===== config.mk =====
export PLATFORM = asap7
export DESIGN_NAME = pipe_controller
export DESIGN_NICKNAME = d
export VERILOG_FILES = /design/src/rtl/pipe_ctrl_pkg.sv /design/src/rtl/ctrl_decode.sv /design/src/rtl/pipe_controller.sv
export SDC_FILE = /design/constraint.sdc
export NUM_CORES = 1
export LEC_CHECK = 0
export ABC_AREA = 1
export ABC_CLOCK_PERIOD_IN_PS = 180
export BUFFER_PORTS_ARGS = -buffer_cell BUFx2_ASAP7_75t_R
export CELL_PAD_IN_SITES_DETAIL_PLACEMENT = 1
export CELL_PAD_IN_SITES_GLOBAL_PLACEMENT = 2
export CORE_ASPECT_RATIO = 1.2
export CORE_MARGIN = 1
export CORE_UTILIZATION = 27
export CORNER = BC
export DETAILED_ROUTE_END_ITERATION = 16
export HOLD_SLACK_MARGIN = 15.0
export PLACE_DENSITY_LB_ADDON = 0.12
export SYNTH_ARGS = -nofsm -noshare
export SYNTH_HDL_FRONTEND = slang
export SYNTH_SLANG_ARGS = --single-unit

===== constraint.sdc =====
# times in ps, capacitances in fF
create_clock -name clock -period 180 [get_ports clock]
set_input_delay 27 -clock clock [delete_from_list [all_inputs] [get_ports clock]]
set_output_delay 27 -clock clock [all_outputs]
set_load 1 [all_outputs]

===== src/rtl/pipe_ctrl_pkg.sv =====
// Shared constants for the pipelined control decoder: opcodes, funcodes,
// control-word bit positions and the multdiv FSM state type.
package pipe_ctrl_pkg;

   localparam int CTRL_W_DEF = 20;

   localparam logic [4:0] OP_R    = 5'd0;
   localparam logic [4:0] OP_J    = 5'd1;
   localparam logic [4:0] OP_BNEI = 5'd2;
   localparam logic [4:0] OP_JAL  = 5'd3;
   localparam logic [4:0] OP_JR   = 5'd4;
   localparam logic [4:0] OP_ADDI = 5'd5;
   localparam logic [4:0] OP_BLTI = 5'd6;
   localparam logic [4:0] OP_SW   = 5'd7;
   localparam logic [4:0] OP_LW   = 5'd8;
   localparam logic [4:0] OP_SETX = 5'd21;
   localparam logic [4:0] OP_BEX  = 5'd22;

   localparam logic [4:0] FN_ADD = 5'd0;
   localparam logic [4:0] FN_SUB = 5'd1;
   localparam logic [4:0] FN_MUL = 5'd6;
   localparam logic [4:0] FN_DIV = 5'd7;

   localparam int B_RDST   = 0;
   localparam int B_RWE    = 1;
   localparam int B_BACKC  = 2;
   localparam int B_A0     = 3;
   localparam int B_A1     = 4;
   localparam int B_B0     = 5;
   localparam int B_B1     = 6;
   localparam int B_ALUINB = 7;
   localparam int B_T      = 8;
   localparam int B_BEXC   = 9;
   localparam int B_JALC   = 10;
   localparam int B_SWC    = 11;
   localparam int B_ISR    = 12;
   localparam int B_ISMD   = 13;

   typedef enum logic {
      MD_IDLE = 1'b0,
      MD_BUSY = 1'b1
   } md_state_e;

endpackage


===== src/rtl/ctrl_decode.sv =====
// Combinational D-stage decoder producing the static control bits.
// isMD is only decoded when PIPE_CTRL_MD_EN is defined.
module ctrl_decode
   import pipe_ctrl_pkg::*;
#(
   parameter int CTRL_W = CTRL_W_DEF
) (
   input  logic [4:0]        opcode_i,
   input  logic [4:0]        funcode_i,
   output logic [CTRL_W-1:0] ctrl_o
);

   logic is_r, is_bnei, is_jal, is_jr, is_addi, is_blti, is_sw, is_lw, is_setx, is_bex;

   assign is_r    = (opcode_i == OP_R);
   assign is_bnei = (opcode_i == OP_BNEI);
   assign is_jal  = (opcode_i == OP_JAL);
   assign is_jr   = (opcode_i == OP_JR);
   assign is_addi = (opcode_i == OP_ADDI);
   assign is_blti = (opcode_i == OP_BLTI);
   assign is_sw   = (opcode_i == OP_SW);
   assign is_lw   = (opcode_i == OP_LW);
   assign is_setx = (opcode_i == OP_SETX);
   assign is_bex  = (opcode_i == OP_BEX);

   always_comb begin
      // NOTE: default every bit first so no path through the block leaves a bit unassigned (no latch).
      ctrl_o           = '0;
      ctrl_o[B_RDST]   = is_sw | is_bnei | is_blti | is_jr;
      ctrl_o[B_RWE]    = is_r | is_addi | is_lw | is_jal | is_setx;
      ctrl_o[B_ALUINB] = is_sw | is_addi | is_lw;
      ctrl_o[B_JALC]   = is_jal;
      ctrl_o[B_BEXC]   = is_bex;
      ctrl_o[B_SWC]    = is_sw;
      ctrl_o[B_ISR]    = is_r;
      ctrl_o[B_B1]     = is_jal | is_setx;
      ctrl_o[B_B0]     = is_lw | is_setx;
`ifdef PIPE_CTRL_MD_EN
      ctrl_o[B_ISMD]   = is_r & ((funcode_i == FN_MUL) | (funcode_i == FN_DIV));
`endif
   end

`ifndef PIPE_CTRL_MD_EN
   logic unused_funcode;
   assign unused_funcode = ^funcode_i;
`endif

endmodule


===== src/rtl/pipe_controller.sv =====
// Pipelined control decoder: decode in D, resolve dynamic bits in X, carry the
// word to W, squash on taken transfers. Multdiv stall logic under PIPE_CTRL_MD_EN.
module pipe_controller
   import pipe_ctrl_pkg::*;
#(
   parameter int STAGES = 3,
   parameter int CTRL_W = CTRL_W_DEF
) (
   input  logic                     clock,
   input  logic                     reset,
   input  logic                     insn_valid,
   input  logic [4:0]               opcode,
   input  logic [4:0]               funcode,
   input  logic                     overflow,
   input  logic                     isLargerThan,
   input  logic                     isNotEqual,
   input  logic                     md_rdy,
   output logic [CTRL_W-1:0]        ctrl_x,
   output logic [STAGES*CTRL_W-1:0] ctrl_all,
   output logic [STAGES-1:0]        valid_all,
   output logic                     stall_fd,
   output logic                     flush,
   output logic                     md_start_mult,
   output logic                     md_start_div
);

   logic [CTRL_W-1:0] dec_word;
   logic [CTRL_W-1:0] ctrl_q [STAGES];
   logic [STAGES-1:0] valid_q;
   logic [4:0]        x_op_q, x_fn_q;
   logic              x_hold, load_x;
   logic              x_r, x_arith_fn, ovf_ok, lt;

   ctrl_decode #(.CTRL_W(CTRL_W)) u_decode (
      .opcode_i  (opcode),
      .funcode_i (funcode),
      .ctrl_o    (dec_word)
   );

   // X keeps opcode/funcode because the static word alone cannot tell j from a no-op.
   assign x_r        = (x_op_q == OP_R);
   assign x_arith_fn = (x_fn_q == FN_ADD) | (x_fn_q == FN_SUB) | (x_fn_q == FN_MUL) | (x_fn_q == FN_DIV);
   assign ovf_ok     = overflow & ((x_op_q == OP_ADDI) | (x_r & x_arith_fn));
   assign lt         = ~isLargerThan & isNotEqual;

   always_comb begin
      ctrl_x = '0;
      if (valid_q[0]) begin
         ctrl_x          = ctrl_q[0];
         ctrl_x[B_BACKC] = ovf_ok;
         ctrl_x[B_T]     = (x_op_q == OP_SETX) | ovf_ok;
         ctrl_x[B_A1]    = (x_op_q == OP_J) | (x_op_q == OP_JAL) | (x_op_q == OP_JR)
                         | ((x_op_q == OP_BEX) & isNotEqual);
         ctrl_x[B_A0]    = (x_op_q == OP_JR) | ((x_op_q == OP_BLTI) & lt)
                         | ((x_op_q == OP_BNEI) & isNotEqual);
      end
   end

   // ctrl_x is already zero for a bubble, so no separate valid term is needed.
   assign flush  = ctrl_x[B_A0] | ctrl_x[B_A1];
   assign load_x = ~x_hold & insn_valid & ~stall_fd & ~flush;

   always_ff @(posedge clock or posedge reset) begin
      if (reset) begin
         // NOTE: the stage words are ordinary flops, not a RAM, so they are cleared with everything else.
         for (int k = 0; k < STAGES; k++) ctrl_q[k] <= '0;
         valid_q <= '0;
         x_op_q  <= '0;
         x_fn_q  <= '0;
      end else begin
         // NOTE: all state updates use non-blocking assignment so stage k reads the pre-edge value of stage k-1.
         if (!x_hold) begin
            valid_q[0] <= load_x;
            ctrl_q[0]  <= load_x ? dec_word : '0;
            x_op_q     <= load_x ? opcode : '0;
            x_fn_q     <= load_x ? funcode : '0;
            valid_q[1] <= valid_q[0];
            ctrl_q[1]  <= ctrl_x;
         end else begin
            valid_q[1] <= 1'b0;
            ctrl_q[1]  <= '0;
         end
         for (int k = 2; k < STAGES; k++) begin
            valid_q[k] <= valid_q[k-1];
            ctrl_q[k]  <= ctrl_q[k-1];
         end
      end
   end

   for (genvar k = 0; k < STAGES; k++) begin : g_pack
      assign ctrl_all[k*CTRL_W +: CTRL_W] = ctrl_q[k];
   end
   assign valid_all = valid_q;

`ifdef PIPE_CTRL_MD_EN
   md_state_e state_q;
   logic      start_mult_q, start_div_q, x_is_md;

   assign x_is_md  = valid_q[0] & ctrl_q[0][B_ISMD];
   assign x_hold   = x_is_md & ~md_rdy;
   assign stall_fd = x_is_md | (state_q == MD_BUSY);

   // Start pulses are registered as the op enters X, which is always an IDLE cycle.
   always_ff @(posedge clock or posedge reset) begin
      if (reset) begin
         state_q      <= MD_IDLE;
         start_mult_q <= 1'b0;
         start_div_q  <= 1'b0;
      end else begin
         start_mult_q <= load_x & dec_word[B_ISMD] & (funcode == FN_MUL);
         start_div_q  <= load_x & dec_word[B_ISMD] & (funcode == FN_DIV);
         case (state_q)
            MD_IDLE: if (x_is_md && !md_rdy) state_q <= MD_BUSY;
            MD_BUSY: if (md_rdy) state_q <= MD_IDLE;
            default: state_q <= MD_IDLE;
         endcase
      end
   end

   assign md_start_mult = start_mult_q;
   assign md_start_div  = start_div_q;
`else
   logic unused_md_rdy;
   assign unused_md_rdy = md_rdy;
   assign x_hold        = 1'b0;
   assign stall_fd      = 1'b0;
   assign md_start_mult = 1'b0;
   assign md_start_div  = 1'b0;
`endif

endmodule


==> impl_metrics.toml, run 1 <==
[run_status]
run_status = "complete, but fails checks"
violations = "negative setup slack"

[yosys]
synthesis.area_um2 = 31.1
yosys.area.top_type = "DFFASRHQNx1"
synth-xor-area-share_pct = 0.515
synth_comb_area_leader = "simple AND/OR/NAND/NOR gates"
synth_top_area_share_pct = 57.2
ys_ff_latch = 47
syn_area_per_cell_um2 = 0.145
synth_compound_area_share_pct = 3.37
yosysWarnings = 1
synth_cells = 215
synth_cell_types = 24
synthSimpleGateAreaFrac_pct = 21.3
synth_seq_area_share_pct = 57.2
synth_area_leaders = "DFFASRHQNx1 (57%), BUFx2 (8.4%), INVx1 (7.0%)"
synthAdderAreaFrac_pct = 0

[final_layout]
fin_cells = 454
most-common-layout-cells = "BUFx2 (69), INVx1 (50), DFFASRHQNx1 (47), TIEHIx1 (47), TIELOx1 (35)"
num-nets-final = 384
n_fill_cell = 754
diodes = 0
syn2layout_area_growth_pct = 43.7
drive_gt1_share_pct = 40.8
seq_area_um2 = 17.8
mostFrequentLayoutCell = "BUFx2"
multi_input_area_um2 = 9.01

[clock_network]
clk_root_buffer_cell = "BUFx4"
clk_latency_ps = 43
clock-sinks = 47
h-tree-depth = 2
cts_buffers = 5
ctsLongestPathBuffers = 2
path_clk_slew_ps = 19
cts_tree = "built"

[die]
io_pins = 104
initial_utilization_pct = 27.4
fp.dieW_um = 11.8
rows = 43
die_y_um = 13.8
dieArea_um2 = 162
core_area_um2 = 113

[timing]
slew_headroom_pct = 80.7
finalMaxSlewViolations = 0
clock.fmax_mhz = 4830
skew_ps = 2.69
worst-slew-pin-transition_ps = 61.6
setup_ws_ps = -27.2
finalCritPeriodShare_pct = 115
period_minus_slack_ps = 207
setup_viol = 27
whs_ps = 14.7
hold_viol = 0
rsz0062_at_grt = "true"

[route]
m2Wirelength_um = 181
ant_nets = 0
post-route-drc-count = 0
drt-wirelength-per-cell_um = 1.31
dr_wl_m3_um = 315
drtIter0Drc = 45
wirelength_um = 596
via_per_inst = 4.50
dr_wl_m4_um = 59
vias = 2043
drtPass1Iterations = 2

[worst_setup_path]
ff2ff_setup_slack_ps = -3
crit_arrival_ps = 180
r2r_cells = 8
worstReg2RegStart = "x_op_q[3]"
startpoint_type = "flop"
r2r-end = "ctrl_all[11]"
cp_max_fo = 3
worst-setup-path-type = "flop to output pin"
worstPathRequired_ps = 153
cp-end-kind = "output pin"

[placed_design]
gp_congestion = 0.522
placed_cells = 418
place_ws_ps = 1.30
hpwlAfterDp_um = 470
io_buffers = 66

[grt]
grtUsageTotal_pct = 4.68
overflow = 0
grt_max_degree = 48
grt_pass1_vias = 2136
grt_pass1_wl_um = 978

[power_and_ir_drop]
powerDensity_nw_per_um2 = 14900
leakage_nw = 19.7
ir_drop_mv = 4.33
pwr-share-comb_pct = 22.4
seq_power_share_pct = 39.0
p_int_w = 0.000444
p_sw_w = 0.000221
clockPowerShare_pct = 38.6
swShare_pct = 33.2

[worst_hold_path]
hold_path_class = "input port to asynchronous set/reset pin"

[run]
maxCapViolations = 0
[power groups by stage]
stage          clock network, W  logic [W]  registers, W
2_1_floorplan                 0  0.0000981      0.000269
3_3_place_gp                  0   0.000116      0.000268
3_5_place_dp                  0   0.000117      0.000269
4_1_cts                0.000264   0.000142      0.000259
5_1_grt                0.000274   0.000159      0.000260
6_report               0.000256   0.000149      0.000259
[worst max-delay path by stage]
| stage | end | depth (start not counted) | slack, ps | start |
|---|---|---|---|---|
| after floorplan | ctrl_all[0] | 7 | -5 | x_op_q[3] |
| after detailed placement | ctrl_all[12] | 7 | 1 | x_op_q[0] |
| after global routing | ctrl_x[4] | 6 | -36 | x_op_q[1] |
| final | flush | 6 | -27 | x_op_q[4] |
| after CTS | ctrl_x[4] | 6 | -29 | x_op_q[3] |
| after global placement | x_op_q[0] | 7 | 3 | x_op_q[0] |
[routing by layer]
metal,share of wire (%),track usage [%],vias up
M1,-,-,810
M2,30,8.19,1054
M3,53,10.2,116
M4,9.9,1.98,63
M5,6.7,2.39,0
M6,0,0,0
M7,0,0,-
[sequential cells by signal, summed over array words and instances (netlist names)]
signal / cells
ctrl_all: 35
valid_all: 3
x_fn_q: 4
x_op_q: 5
[synth_stat cells]
| library cell | number |
|---|---|
| TIELOx1 | 1 |
| INVx3 | 1 |
| OAI21x1 | 3 |
| AOI21x1 | 3 |
| OR4x1 | 4 |
| OR5x1 | 3 |
| TIEHIx1 | 1 |
| OA21x2 | 2 |
| AOI22x1 | 1 |
| AND2x4 | 1 |
| NOR2x1 | 24 |
| INVx1 | 50 |
| NAND3x1 | 1 |
| NAND3x2 | 1 |
| NOR2x2 | 9 |
| AND4x1 | 2 |
| AND3x1 | 5 |
| XNOR2x2 | 1 |
| INVx2 | 4 |
| NAND2x1 | 12 |
| AND2x2 | 2 |
| BUFx2 | 36 |
| BUFx12f | 1 |
| DFFASRHQNx1 | 47 |
[timing repair]
item                                    CTS  global route
pin swaps                                 7             9
cloned                                    1             0
endpoints found under the hold margin    62             0
resized for setup                        23            24
setup buffers                            11             1
endpoints found under the setup margin   16            33
hold buffers                             17             0
[stage by stage]
| step | setup TNS [ps] | cell area, um^2 | total power, W | utilization (%) |
|---|---|---|---|---|
| detailed placement | 0 | 39.9 | 0.000385 | 35.1 |
| global placement | 0 | 39.9 | 0.000385 | 35.1 |
| CTS | -252 | 43.7 | 0.000665 | 38.5 |
| floorplan | -45.0 | 34.6 | 0.000367 | - |
| finish | -174 | 44.7 | 0.000665 | 39.4 |
| global route | -410 | 44.7 | 0.000693 | 39.4 |
[kinds of logic (layout without fill, tap and decap cells)]
family / after synthesis / count (layout)
AOI/OAI and AO/OA: 9 / 9
buffers and inverters: 92 / 165
xor gates and xnor gates: 1 / 1
DFF: 47 / 47
other: 2 / 82
and+or+nand+nor: 64 / 64
[critical path, stage by stage (launching register included)]
cell and delay [ps]:
DFFASRHQNx1 51, BUFx3 21, NOR2x1 8, AND3x1 20
OAI21x1 12, NAND2x1 12, BUFx3 14
[layout make-up]
type                    instances  area share (%)
flip-flops and latches         47            39.8
multi-input cells              74            20.1
repair buffers                102            18.6
tie cells                      82            8.02
well taps                      86            5.61
inverters                      55            5.57
clock buffers                   7            2.05
clock inverters                 1           0.163
Power figures use the tool's default switching activity.
==> inputs of run 2 (changes only) <==
--- a/config.mk
+++ b/config.mk
@@ -8,11 +8,9 @@
 export ABC_AREA = 1
 export ABC_CLOCK_PERIOD_IN_PS = 180
 export BUFFER_PORTS_ARGS = -buffer_cell BUFx2_ASAP7_75t_R
-export CELL_PAD_IN_SITES_DETAIL_PLACEMENT = 1
-export CELL_PAD_IN_SITES_GLOBAL_PLACEMENT = 2
 export CORE_ASPECT_RATIO = 1.2
 export CORE_MARGIN = 1
-export CORE_UTILIZATION = 27
+export CORE_UTILIZATION = 35
 export CORNER = BC
 export DETAILED_ROUTE_END_ITERATION = 16
 export HOLD_SLACK_MARGIN = 15.0
==> impl_metrics.toml, run 2 (same netlist as run 1, synthesis figures left out) <==
[run_status]
run_status = "complete, but fails checks"
violations = "negative setup slack"

[worst_setup_path]
ff2ff_setup_slack_ps = -4
worst-setup-path-type = "flop to output pin"
cp-startpoint = "x_op_q[2]"
crit_arrival_ps = 178
cp-end-kind = "output pin"
worstReg2RegStart = "x_op_q[3]"
cp_top_family = "flip-flops"
r2r_cells = 9
r2r-end = "x_fn_q[4]"
path_depth = 6
cpPeakStageDelay_ps = 54
cp_max_fo = 3
startpoint_type = "flop"
worstPathRequired_ps = 153
cp_common_cell = "BUFx3"
crit_chain = "BUFx3 > NOR2x1 > AND3x1 > OAI21x1 > INVx1 > BUFx3"
endpoint = "ctrl_x[4]"
crit_path_top_delay_cell = "DFFASRHQNx1"
crit_buf_inv = 3

[final_layout]
syn2layout_area_growth_pct = 42.9
n_fill_cell = 507
mostFrequentLayoutCell = "BUFx2"
diodes = 0
fin_cells = 446
num-nets-final = 388
seq_area_um2 = 17.8
most-common-layout-cells = "BUFx2 (77), INVx1 (50), DFFASRHQNx1 (47), TIEHIx1 (47), TIELOx1 (35)"
utilization_pct = 52.2
multi_input_area_um2 = 9.07
drive_gt1_share_pct = 41.7
largest_register_ffs = 35

[placed_design]
gp_congestion = 0.496
hpwlAfterDp_um = 442
placed_cells = 407
io_buffers = 66

[timing]
finalMaxSlewViolations = 0
finalCritPeriodShare_pct = 114
tns_ps = -186
slew_headroom_pct = 75.9
period_minus_slack_ps = 205
worst-slew-pin-transition_ps = 77.1
hold_viol = 0
rsz0062_at_grt = "true"
setup_viol = 28
setup_ws_ps = -25.3
clock.fmax_mhz = 4870
skew_ps = 3.68

[grt]
overflow = 0
grt_max_degree = 21
grtUsageTotal_pct = 5.38
grt_pass1_vias = 2097
grt_pass1_wl_um = 897

[route]
vias = 2025
ant_nets = 0
wirelength_um = 546
drtIter0Drc = 33
drt-wirelength-per-cell_um = 1.22
post-route-drc-count = 0
via_per_inst = 4.54
drtPass1Iterations = 4

[clock_network]
h-tree-depth = 2
clock-sinks = 47
path_clk_slew_ps = 29
cts_tree = "built"
clk_latency_ps = 41
clk_root_buffer_cell = "BUFx2"
cts_buffers = 5
ctsLongestPathBuffers = 2

[die]
die_y_um = 12.3
core_area_um2 = 85.2
io_pins = 104
initial_utilization_pct = 36.5
dieArea_um2 = 131
rows = 37
fp.dieW_um = 10.6

[power_and_ir_drop]
clockPowerShare_pct = 33.8
powerDensity_nw_per_um2 = 13900
ir_drop_mv = 4.59
p_sw_w = 0.000217
totalPowerFinal_w = 0.000620
leakage_nw = 19.7
pwr-share-comb_pct = 24.4
swShare_pct = 35.0
p_int_w = 0.000403
seq_power_share_pct = 41.8

[worst_hold_path]
hold_path_depth = 5
hold_path_class = "input port to flop"

[run]
maxCapViolations = 0
==> run 2: worst min-delay path by stage <==
| stage | to | startpoint |
|---|---|---|
| after floorplan | x_fn_q[1] | funcode[1] |
| final | x_fn_q[4] | funcode[4] |
| after detailed placement | ctrl_all[40] | ctrl_all[20] |
| after global placement | ctrl_all[50] | ctrl_all[30] |
| after global routing | x_fn_q[4] | funcode[4] |
| after CTS | x_op_q[1] | opcode[1] |
==> run 2: stage by stage <==
stage,hold WS [ps],setup slack [ps],cell area [um^2]
after floorplan,28.4,-4.64,34.6
after global placement,32.7,7.20,39.7
after detailed placement,33.1,5.10,39.7
after CTS,15.8,-29.1,43.2
after global routing,15.7,-35.6,44.5
final,17.7,-25.3,44.5
==> run 2: cell type report <==
class	instances	area share, %
Timing Repair Buffer	106	19.3
Tie cell	82	8.07
Multi-Input combinational cell	74	20.4
Inverter	55	5.61
Tap cell	74	4.85
Sequential cell	47	40.1
Clock buffer	8	1.67
==> run 2: routing by layer <==
layer,wire length (um),up-vias,global-route usage (%),part of all wire (%)
M1,-,817,-,-
M2,156,1031,8.97,29
M3,282,116,11.5,52
M4,63,61,2.71,12
M5,43,0,3.30,7.9
M6,0,0,0,0
M7,0,-,0,0
==> run 2: power by group through the flow <==
stage,Clock (W),Combinational (W),Sequential [W]
2_1_floorplan,0,0.0000981,0.000269
3_3_place_gp,0,0.000117,0.000268
3_5_place_dp,0,0.000117,0.000268
4_1_cts,0.000215,0.000141,0.000259
5_1_grt,0.000226,0.000161,0.000260
6_report,0.000210,0.000151,0.000259
==> run 2: worst register-to-register path, stage delays in order, from the launching register on <==
cell         delay (ps)
DFFASRHQNx1          47
BUFx3                17
AND2x4               15
NAND2x2               8
OAI21x1               9
OAI21x1              14
BUFx3                18
NAND3x2              11
BUFx6f               22
NOR2x1               11
==> run 2: what timing repair did <==
action	in CTS	in global routing
resized for setup	21	25
endpoints found under the hold margin	26	0
pin swaps	7	12
setup buffers	11	3
endpoints found under the setup margin	14	33
hold buffers	18	0
cloned	1	0
==> inputs of run 3 (changes only) <==
--- a/config.mk
+++ b/config.mk
@@ -6,7 +6,7 @@
 export NUM_CORES = 1
 export LEC_CHECK = 0
 export ABC_AREA = 1
-export ABC_CLOCK_PERIOD_IN_PS = 180
+export ABC_CLOCK_PERIOD_IN_PS = 170
 export BUFFER_PORTS_ARGS = -buffer_cell BUFx2_ASAP7_75t_R
 export CORE_ASPECT_RATIO = 1.2
 export CORE_MARGIN = 1
==> constraint.sdc (replaced) <==
# times in ps, capacitances in fF
create_clock -name clock -period 170 [get_ports clock]
set_input_delay 25.5 -clock clock [delete_from_list [all_inputs] [get_ports clock]]
set_output_delay 25.5 -clock clock [all_outputs]
set_load 1 [all_outputs]
==> impl_metrics.toml, run 3 (same netlist as run 1, synthesis figures left out) <==
[final_layout]
mostFrequentLayoutCell = "BUFx2"
drive_gt1_share_pct = 39.1
diodes = 0
seq_area_um2 = 17.8
syn2layout_area_growth_pct = 41.0
final_area_um2 = 43.9
num-nets-final = 389
multi_input_area_um2 = 8.49
most-common-layout-cells = "BUFx2 (88), INVx1 (50), DFFASRHQNx1 (47), TIEHIx1 (47), TIELOx1 (35)"
largest_register_ffs = 35
n_fill_cell = 530

[clock_network]
clk_root_buffer_cell = "BUFx2"
cts_buffers = 5
cts_tree = "built"
clock-sinks = 47
path_clk_slew_ps = 30
clk_latency_ps = 41
ctsLongestPathBuffers = 2
h-tree-depth = 2

[run]
maxCapViolations = 0

[run_status]
violations = "negative setup slack"
run_status = "complete, but fails checks"

[timing]
worst-slew-pin-transition_ps = 84.1
skew_ps = 4.51
hold_viol = 0
finalCritPeriodShare_pct = 123
setup_ws_ps = -38.3
setup_viol = 33
slew_headroom_pct = 73.7
period_minus_slack_ps = 208
rsz0062_at_grt = "true"
clock.fmax_mhz = 4800
finalMaxSlewViolations = 0
whs_ps = 18.2

[route]
routed.top_layer = "M5"
vias = 2017
drt-wirelength-per-cell_um = 1.21
dr_wl_m3_um = 280
m2Wirelength_um = 153
dr_wl_m4_um = 59
via_per_inst = 4.51
wirelength_um = 543
drtIter0Drc = 24
post-route-drc-count = 0
ant_nets = 0
drtPass1Iterations = 3

[die]
io_pins = 104
dieArea_um2 = 131
initial_utilization_pct = 36.5
core_area_um2 = 85.2
fp.dieW_um = 10.6
rows = 37
die_y_um = 12.3

[worst_setup_path]
crit_chain = "BUFx3 > AND3x1 > AND3x1 > AOI21x1 > OAI21x1 > BUFx3"
cp_max_fo = 5
worstPathRequired_ps = 145
worst-setup-path-type = "flop to output pin"
cp-end-kind = "output pin"
crit_arrival_ps = 183
crit_path_top_delay_cell = "DFFASRHQNx1"
startpoint_type = "flop"
cp_top_family = "flip-flops"
cpPeakStageDelay_ps = 47
crit_buf_inv = 2

[power_and_ir_drop]
leakage_nw = 19.2
ir_drop_mv = 4.18
powerDensity_nw_per_um2 = 14900

[placed_design]
dpl-instance-area_um2 = 39.9
gp_congestion = 0.497
io_buffers = 66
hpwlAfterDp_um = 447

[grt]
overflow = 0
grt_pass1_wl_um = 903
grt_pass1_vias = 2121
grtUsageTotal_pct = 5.40
grt_max_degree = 21

[worst_hold_path]
hold_path_class = "input port to flop"
[run 3: cell types whose count changed in the layout (fill, tap and decap cells not counted), sizes merged]
cell / previous run / this run
BUF: 114 / 115
[run 3: what timing repair did]
action                                  in CTS  in global routing
hold buffers                                20                  1
cloned                                       0                  0
endpoints found under the setup margin      33                 33
pin swaps                                    9                  8
setup buffers                                8                  3
gates resized for setup                     11                  8
endpoints found under the hold margin       27                  1
[run 3: final cells by class]
cell class,instances,area share (%)
Clock buffer,8,1.79
Inverter,55,5.68
Multi-Input combinational cell,74,19.3
Sequential cell,47,40.6
Tap cell,74,4.92
Tie cell,82,8.17
Timing Repair Buffer,107,19.5
[run 3: per-stage QoR]
stage	utilization [%]	TNS, ps	std cells	setup WS (ps)	power [W]
2_1_floorplan	-	-145	295	-14.6	0.000388
3_3_place_gp	46.9	-18.4	408	-1.93	0.000410
3_5_place_dp	46.9	-36.9	408	-3.11	0.000411
4_1_cts	50.7	-310	444	-41.5	0.000654
5_1_grt	51.5	-619	447	-47.5	0.000682
6_report	51.5	-382	447	-38.3	0.000654
[run 3: report_power, final]
group,switching [W],internal (W)
registers,0.00000744,0.000266
logic,0.0000908,0.0000646
clock network,0.000124,0.000100
total,0.000222,0.000431
[run 3: worst reg2reg max path, stage delays in order, from the launching register on]
cell and delay (ps):
DFFASRHQNx1 51, BUFx6f 19, AND2x4 14, AND3x1 13, OAI21x1 14, BUFx3 18
NAND3x2 10, BUFx6f 21, NOR2x2 10
[run 3: worst paths after layout]
check | startpoint | endpoint | slack [ps] | cells past startpoint
setup reg to reg | x_op_q[3] | ctrl_all[11] | -12 | 8
hold reg to reg | ctrl_all[27] | ctrl_all[47] | 30 | 1
setup / recovery | x_op_q[0] | ctrl_x[8] | -38 | 6
min in group asynchronous | reset | ctrl_all[52] | 23 | 4
hold / removal | funcode[3] | x_fn_q[3] | 18 | 5
max in group asynchronous | reset | ctrl_all[5] | 91 | 5
[run 3: per-layer routing]
layer	vias to the layer above	global-route usage, %
M7	-	0
M6	0	0
M5	0	3.37
M4	56	2.53
M3	119	11.6
M2	1023	9.01
M1	819	-
